--- config.mk ---
export PLATFORM = asap7
export DESIGN_NAME = alu_serial_ctrl
export DESIGN_NICKNAME = d
export VERILOG_FILES = /design/src/rtl/alu_serial_ctrl.sv
export SDC_FILE = /design/constraint.sdc
export NUM_CORES = 1
export LEC_CHECK = 0
export BUFFER_PORTS_ARGS = -buffer_cell BUFx2_ASAP7_75t_R
export CAP_MARGIN = 5
export CORE_MARGIN = 0.5
export CORE_UTILIZATION = 50
export CORNER = BC
export CTS_BUF_LIST = BUFx8_ASAP7_75t_R
export DETAILED_ROUTE_END_ITERATION = 16
export GPL_ROUTABILITY_DRIVEN = 0
export MAX_ROUTING_LAYER = M5
export PLACE_DENSITY = 0.82
export SKIP_LAST_GASP = 1
export SLEW_MARGIN = 20
export SYNTH_ARGS = -nofsm -noshare
export SYNTH_HDL_FRONTEND = slang
export SYNTH_HIERARCHICAL = 1
export SYNTH_MINIMUM_KEEP_SIZE = 0
export SYNTH_SLANG_ARGS = --single-unit
--- constraint.sdc ---
# times in ps, capacitances in fF
create_clock -name clk -period 310 [get_ports clk]
set_clock_uncertainty 20 [all_clocks]
set_input_delay 15.5 -clock clk [delete_from_list [all_inputs] [get_ports clk]]
set_output_delay 15.5 -clock clk [all_outputs]
set_load 5 [all_outputs]
--- src/rtl/alu_serial_ctrl.sv ---
// ---------------------------------------------------------------------------
// alu_serial_ctrl
//   Bit-serial ALU sequencer. A single 1-bit ALU slice is stepped over WIDTH
//   cycles, LSB first, to perform a WIDTH-bit AND / OR / ADD / SUB / SLT.
//   The ripple carry lives in a flop between bit steps.
//
//   Timing: start accepted at edge E -> busy for WIDTH+1 cycles ->
//   result/zero/done valid in the cycle after edge E+WIDTH+1.
//
// Ports (alu_serial_ctrl):
//   clk       in   1      clock, rising edge
//   rst_n     in   1      synchronous active-low reset
//   start     in   1      request, sampled only while idle
//   op        in   3      op[2] invert b / initial carry;
//                         op[1:0] 00 AND, 01 OR, 10 ADD/SUB, 11 SLT
//   a, b      in   WIDTH  operands, captured on accepted start
//   busy      out  1      operation in progress
//   done      out  1      one-cycle pulse, result valid
//   result    out  WIDTH  result, held until the next accepted start
//   zero      out  1      result == 0, registered with result
//   overflow  out  1      only with ALU_SERIAL_OVF_EN: signed overflow of
//                         ADD/SUB, 0 for other ops
//
// Optional feature macro: ALU_SERIAL_OVF_EN
//   Defined   : overflow port present; SLT is corrected for signed overflow.
//   Undefined : no overflow port; SLT uses the raw sign of a-b.
// ---------------------------------------------------------------------------

// 1-bit ALU slice: b inversion, AND/OR/full-add and a pass-through "less"
// input used by SLT on bit 0.
module alu_slice (
  input  logic       i_a,
  input  logic       i_b,
  input  logic       i_cin,
  input  logic       i_less,
  input  logic       i_binvert,
  input  logic [1:0] i_op,
  output logic       o_result,
  output logic       o_cout,
  output logic       o_set
);

  logic w_b;
  logic w_sum;

  assign w_b    = i_b ^ i_binvert;
  assign w_sum  = i_a ^ w_b ^ i_cin;
  assign o_cout = (i_a & w_b) | (i_a & i_cin) | (w_b & i_cin);
  assign o_set  = w_sum;

  // Result selection by the low opcode bits
  always_comb begin
    case (i_op)
      2'b00:   o_result = i_a & w_b;
      2'b01:   o_result = i_a | w_b;
      2'b10:   o_result = w_sum;
      default: o_result = i_less;
    endcase
  end

endmodule

module alu_serial_ctrl #(
  parameter int WIDTH = 32,
  parameter int CNT_W = $clog2(WIDTH)
) (
  input  logic             clk,
  input  logic             rst_n,
  input  logic             start,
  input  logic [2:0]       op,
  input  logic [WIDTH-1:0] a,
  input  logic [WIDTH-1:0] b,
  output logic             busy,
  output logic             done,
  output logic [WIDTH-1:0] result,
  output logic             zero
`ifdef ALU_SERIAL_OVF_EN
  ,
  output logic             overflow
`endif
);

  localparam logic [1:0] ST_IDLE = 2'd0;
  localparam logic [1:0] ST_RUN  = 2'd1;
  localparam logic [1:0] ST_FIX  = 2'd2;

  localparam logic [CNT_W-1:0] LAST_IDX = CNT_W'(WIDTH - 1);

  logic [1:0]       r_state;
  logic [WIDTH-1:0] r_aSh;
  logic [WIDTH-1:0] r_bSh;
  logic [WIDTH-1:0] r_resSh;
  logic [2:0]       r_op;
  logic             r_carry;
  logic [CNT_W-1:0] r_index;
  logic             r_msbSet;
  logic [WIDTH-1:0] r_result;
  logic             r_zero;
  logic             r_done;
`ifdef ALU_SERIAL_OVF_EN
  logic             r_msbOvf;
  logic             r_overflow;
`endif

  logic             w_sliceRes;
  logic             w_sliceCout;
  logic             w_sliceSet;
  logic             w_lessBit;
  logic [WIDTH-1:0] w_finalResult;

  // The single shared slice always works on the current LSB of the operand
  // shifters; "less" is tied low because SLT is assembled in FIX instead.
  alu_slice u_slice (
    .i_a       (r_aSh[0]),
    .i_b       (r_bSh[0]),
    .i_cin     (r_carry),
    .i_less    (1'b0),
    .i_binvert (r_op[2]),
    .i_op      (r_op[1:0]),
    .o_result  (w_sliceRes),
    .o_cout    (w_sliceCout),
    .o_set     (w_sliceSet)
  );

  // SLT bit: raw sign of a-b, optionally corrected by the signed overflow
`ifdef ALU_SERIAL_OVF_EN
  assign w_lessBit = r_msbSet ^ r_msbOvf;
`else
  assign w_lessBit = r_msbSet;
`endif

  assign w_finalResult = (r_op[1:0] == 2'b11) ? {{(WIDTH-1){1'b0}}, w_lessBit}
                                              : r_resSh;

  assign busy   = (r_state != ST_IDLE);
  assign done   = r_done;
  assign result = r_result;
  assign zero   = r_zero;
`ifdef ALU_SERIAL_OVF_EN
  assign overflow = r_overflow;
`endif

  // Sequencer: capture operands in IDLE, one slice step per RUN cycle with
  // result bits entering from the MSB side, then a single FIX cycle that
  // publishes result/zero and pulses done.
  always_ff @(posedge clk) begin
    if (!rst_n) begin
      r_state    <= ST_IDLE;
      r_aSh      <= '0;
      r_bSh      <= '0;
      r_resSh    <= '0;
      r_op       <= '0;
      r_carry    <= 1'b0;
      r_index    <= '0;
      r_msbSet   <= 1'b0;
      r_result   <= '0;
      r_zero     <= 1'b0;
      r_done     <= 1'b0;
`ifdef ALU_SERIAL_OVF_EN
      r_msbOvf   <= 1'b0;
      r_overflow <= 1'b0;
`endif
    end else begin
      r_done <= 1'b0;
      case (r_state)
        ST_IDLE: begin
          if (start) begin
            r_aSh   <= a;
            r_bSh   <= b;
            r_op    <= op;
            r_carry <= op[2];
            r_index <= '0;
            r_state <= ST_RUN;
          end
        end
        ST_RUN: begin
          r_resSh <= {w_sliceRes, r_resSh[WIDTH-1:1]};
          r_carry <= w_sliceCout;
          r_aSh   <= r_aSh >> 1;
          r_bSh   <= r_bSh >> 1;
          r_index <= r_index + CNT_W'(1);
          // On the MSB step the carry-in still holds carry-into-MSB, so the
          // overflow term is available before the carry flop is overwritten.
          if (r_index == LAST_IDX) begin
            r_msbSet <= w_sliceSet;
`ifdef ALU_SERIAL_OVF_EN
            r_msbOvf <= r_carry ^ w_sliceCout;
`endif
            r_state  <= ST_FIX;
          end
        end
        ST_FIX: begin
          r_result   <= w_finalResult;
          r_zero     <= (w_finalResult == '0);
          r_done     <= 1'b1;
`ifdef ALU_SERIAL_OVF_EN
          r_overflow <= (r_op[1:0] == 2'b10) & r_msbOvf;
`endif
          r_state    <= ST_IDLE;
        end
        default: r_state <= ST_IDLE;
      endcase
    end
  end

endmodule
==> impl_metrics.env <==
export IMPL_fillers=914
export IMPL_num_rows=51
export IMPL_hold_viol=0
export IMPL_ys_types=31
export IMPL_synth_area_um2=98.3
export IMPL_clock_sinks=142
export IMPL_clk_pin_slew_worst_paths_ps=14
export IMPL_report_final_slew_viol_count=0
export IMPL_grt_pass1_wl_um=3050
export IMPL_synthToLayoutAreaGrowth_pct=21.7
export IMPL_port_buffers=104
export IMPL_rsz0062_at_grt="false"
export IMPL_initialDrtViolationCount=211
export IMPL_dr_wl_m4_um=136
export IMPL_antennaDiodeCount=0
export IMPL_synth_xor_area_frac=0.00163
export IMPL_yosysSeqAreaShare=0.421
export IMPL_min_from="a[20]"
export IMPL_timing_fmax_mhz=3940
export IMPL_switching_share=0.275
export IMPL_p_leak_nw=74.3
export IMPL_grt_max_degree=95
export IMPL_period_minus_slack_ps=254
export IMPL_layout_common_cells="BUFx2, DFFHQNx1, INVx1, OA211x2, NAND2x1"
export IMPL_io_pins=105
export IMPL_start_util=0.512
export IMPL_clockBufferDepth=2
export IMPL_coreArea_um2=192
export IMPL_fin_nets=1069
export IMPL_drc_errors=0
export IMPL_die_w_um=15.0
export IMPL_clock_latency_ps=48
export IMPL_avgRoutedWirePerCell_um=1.63
export IMPL_cts_root_buf="BUFx8"
export IMPL_worst_pin_slew_ps=183
export IMPL_synth_simple_area_share=0.208
export IMPL_num_vias=7288
export IMPL_critPathCaptureType="register"
export IMPL_dp_final_hpwl_um=1050
export IMPL_first_pass_iters=4
export IMPL_grt_ovfl_total=0
export IMPL_crit_start="r_state[1]$_SDFFE_PN0P_"
export IMPL_grt_pass1_vias=7081
export IMPL_syn_nets=859
export IMPL_combPwrFrac=0.162
export IMPL_p_switching_mw=0.463
export IMPL_cts_tree="built"
export IMPL_synth_compound_area_share=0.244
export IMPL_drt_m2_wl_um=703
export IMPL_clockPowerShare=0.374
export IMPL_htreeDepth=4
export IMPL_synth_comb_area_leader="compound AO/OA/AOI/OAI gates"
export IMPL_cp_required_ps=328
export IMPL_route_m3_wl_um=918
export IMPL_fin_tns_setup_ps=0
export IMPL_ys_warn_count=33
export IMPL_avgSynthCellArea_um2=0.125
export IMPL_numCtsBuffers=17
export IMPL_postRouteWirelength_um=1820
export IMPL_post_route_util=0.623
export IMPL_final_common_cell="BUFx2"
export IMPL_synthAdderAreaFrac=0.00341
export IMPL_arrival_ps=272
export IMPL_hold_class="in2reg"
export IMPL_start_kind="register"
export IMPL_drive_gt1_frac=0.446
export IMPL_setup_violations=0
export IMPL_worstSetupPathType="reg2reg"
export IMPL_slew_headroom=0.428
export IMPL_power_density_nw_per_um2=14100
export IMPL_syn_inst=788
export IMPL_p_seq_frac=0.464
export IMPL_peakVddDrop_uv=5740
export IMPL_worst_r2r_startpoint="r_state[1]$_SDFFE_PN0P_"
export IMPL_cp_max_fo=84
export IMPL_ys_ff_latch=142
export IMPL_drv_cap=0
export IMPL_outcome="completed"
export IMPL_p_int_mw=1.22
export IMPL_via_per_inst=6.55
export IMPL_die_area_um2=226
export IMPL_postRouteAntennaNets=0
export IMPL_cts_repair_resized=0
export IMPL_min_period_over_period=0.819
export IMPL_track_usage=0.131
export IMPL_die_h_um=15.0
==> path summary, 6_finish.rpt <==
check | endpoint | slack, ps | depth (start not counted)
hold reg to reg | result[9]$_SDFFE_PN0P_ | 28 | 2
setup / recovery | r_bSh[10]$_SDFFE_PN0P_ | 56 | 5
hold / removal | r_aSh[20]$_SDFFE_PN0P_ | 4 | 5
setup reg to reg | r_bSh[10]$_SDFFE_PN0P_ | 56 | 5
==> synth_stat cells <==
cell type  count  area, um^2
OA211x2      100        11.7
MAJx2          1       0.131
OA21x2        11        1.12
AO21x1        69        6.04
FAx1           1       0.204
OR3x1          7       0.612
AND5x1         3       0.350
AO33x2         1       0.146
NAND2x1       97        8.49
AND2x2        40        3.50
BUFx6f         2       0.292
AO32x1         2       0.233
INVx1        128        5.60
AND4x1         7       0.714
AO22x1         2       0.262
BUFx12f        4        1.05
INVx4          1      0.0875
OR2x2          2       0.175
OR5x1          1       0.117
INVx3          1      0.0729
NOR2x1         3       0.262
DFFHQNx1     142        41.4
OAI22x1       31        4.52
TIELOx1        1      0.0437
BUFx3         22        1.92
OR3x2          1       0.102
BUFx4f         3       0.350
NOR3x1         1       0.160
AND3x1        68        5.95
BUFx2         35        2.55
XOR2x2         1       0.160
==> critical path: stages, from the launching register on <==
cell and delay, ps:
DFFHQNx2 60, INVx3 13, AO21x2 22, BUFx6f 23, NAND2x1 27, OA211x2 24
==> kinds of logic (layout without fill, tap and decap cells) <==
kind of cell | after synthesis | after routing
DFF | 142 | 142
other | 1 | 1
xor gates and xnor gates | 1 | 1
adders and majority gates | 2 | 2
and+or+nand+nor | 230 | 230
AOI/OAI and AO/OA | 216 | 216
buffers and inverters | 196 | 419
==> power groups by stage <==
| stage | Sequential, mW | Combinational, mW | Clock, mW |
|---|---|---|---|
| floorplan | 0.796 | 0.208 | 0 |
| CTS | 0.781 | 0.268 | 0.631 |
| global route | 0.783 | 0.284 | 0.652 |
| finish | 0.781 | 0.272 | 0.628 |
| detailed placement | 0.801 | 0.228 | 0 |
| global placement | 0.802 | 0.226 | 0 |
==> state kept, by name, summed over array words and instances, names as in the netlist <==
signal / cells
r_carry: 1
zero: 1
done: 1
r_resSh: 32
result: 32
r_msbSet: 1
r_state: 2
r_index: 5
r_aSh: 32
r_op: 3
r_bSh: 32
==> timing repair <==
item                      in CTS  in global routing
hold endpoints to repair      69                  0
setup buffers                  0                  0
hold buffers                 143                  0
==> layer usage <==
| layer | GRT usage | vias up | part of all wire |
|---|---|---|---|
| M1 | - | 3055 | - |
| M2 | 0.224 | 3788 | 0.39 |
| M3 | 0.210 | 373 | 0.50 |
| M4 | 0.0284 | 72 | 0.075 |
| M5 | 0.0297 | 0 | 0.033 |
| M6 | - | 0 | 0 |
| M7 | - | - | 0 |
==> final cells by class <==
| cell class | count | area (um^2) | share of cell area |
|---|---|---|---|
| Multi-Input combinational cell | 449 | 45.0 | 0.376 |
| Tap cell | 102 | 2.97 | 0.0249 |
| Inverter | 130 | 5.76 | 0.0482 |
| Sequential cell | 142 | 41.4 | 0.346 |
| Tie cell | 1 | 0.0437 | 0.000366 |
| Clock inverter | 12 | 1.68 | 0.0140 |
| Timing Repair Buffer | 257 | 19.2 | 0.161 |
| Clock buffer | 20 | 3.50 | 0.0293 |
==> per-stage QoR <==
step,hold WS [ps],total power [mW],cells,setup WS [ps],area (um^2)
after floorplan,-2.49,1.00,788,77.5,98.3
after global placement,22.5,1.03,938,73.2,104
after detailed placement,22.0,1.03,938,69.5,104
after CTS,2.45,1.68,1113,73.6,120
after global routing,1.99,1.72,1113,58.5,120
final,3.79,1.68,1113,56.0,120
(Power assumes the default switching activity.)
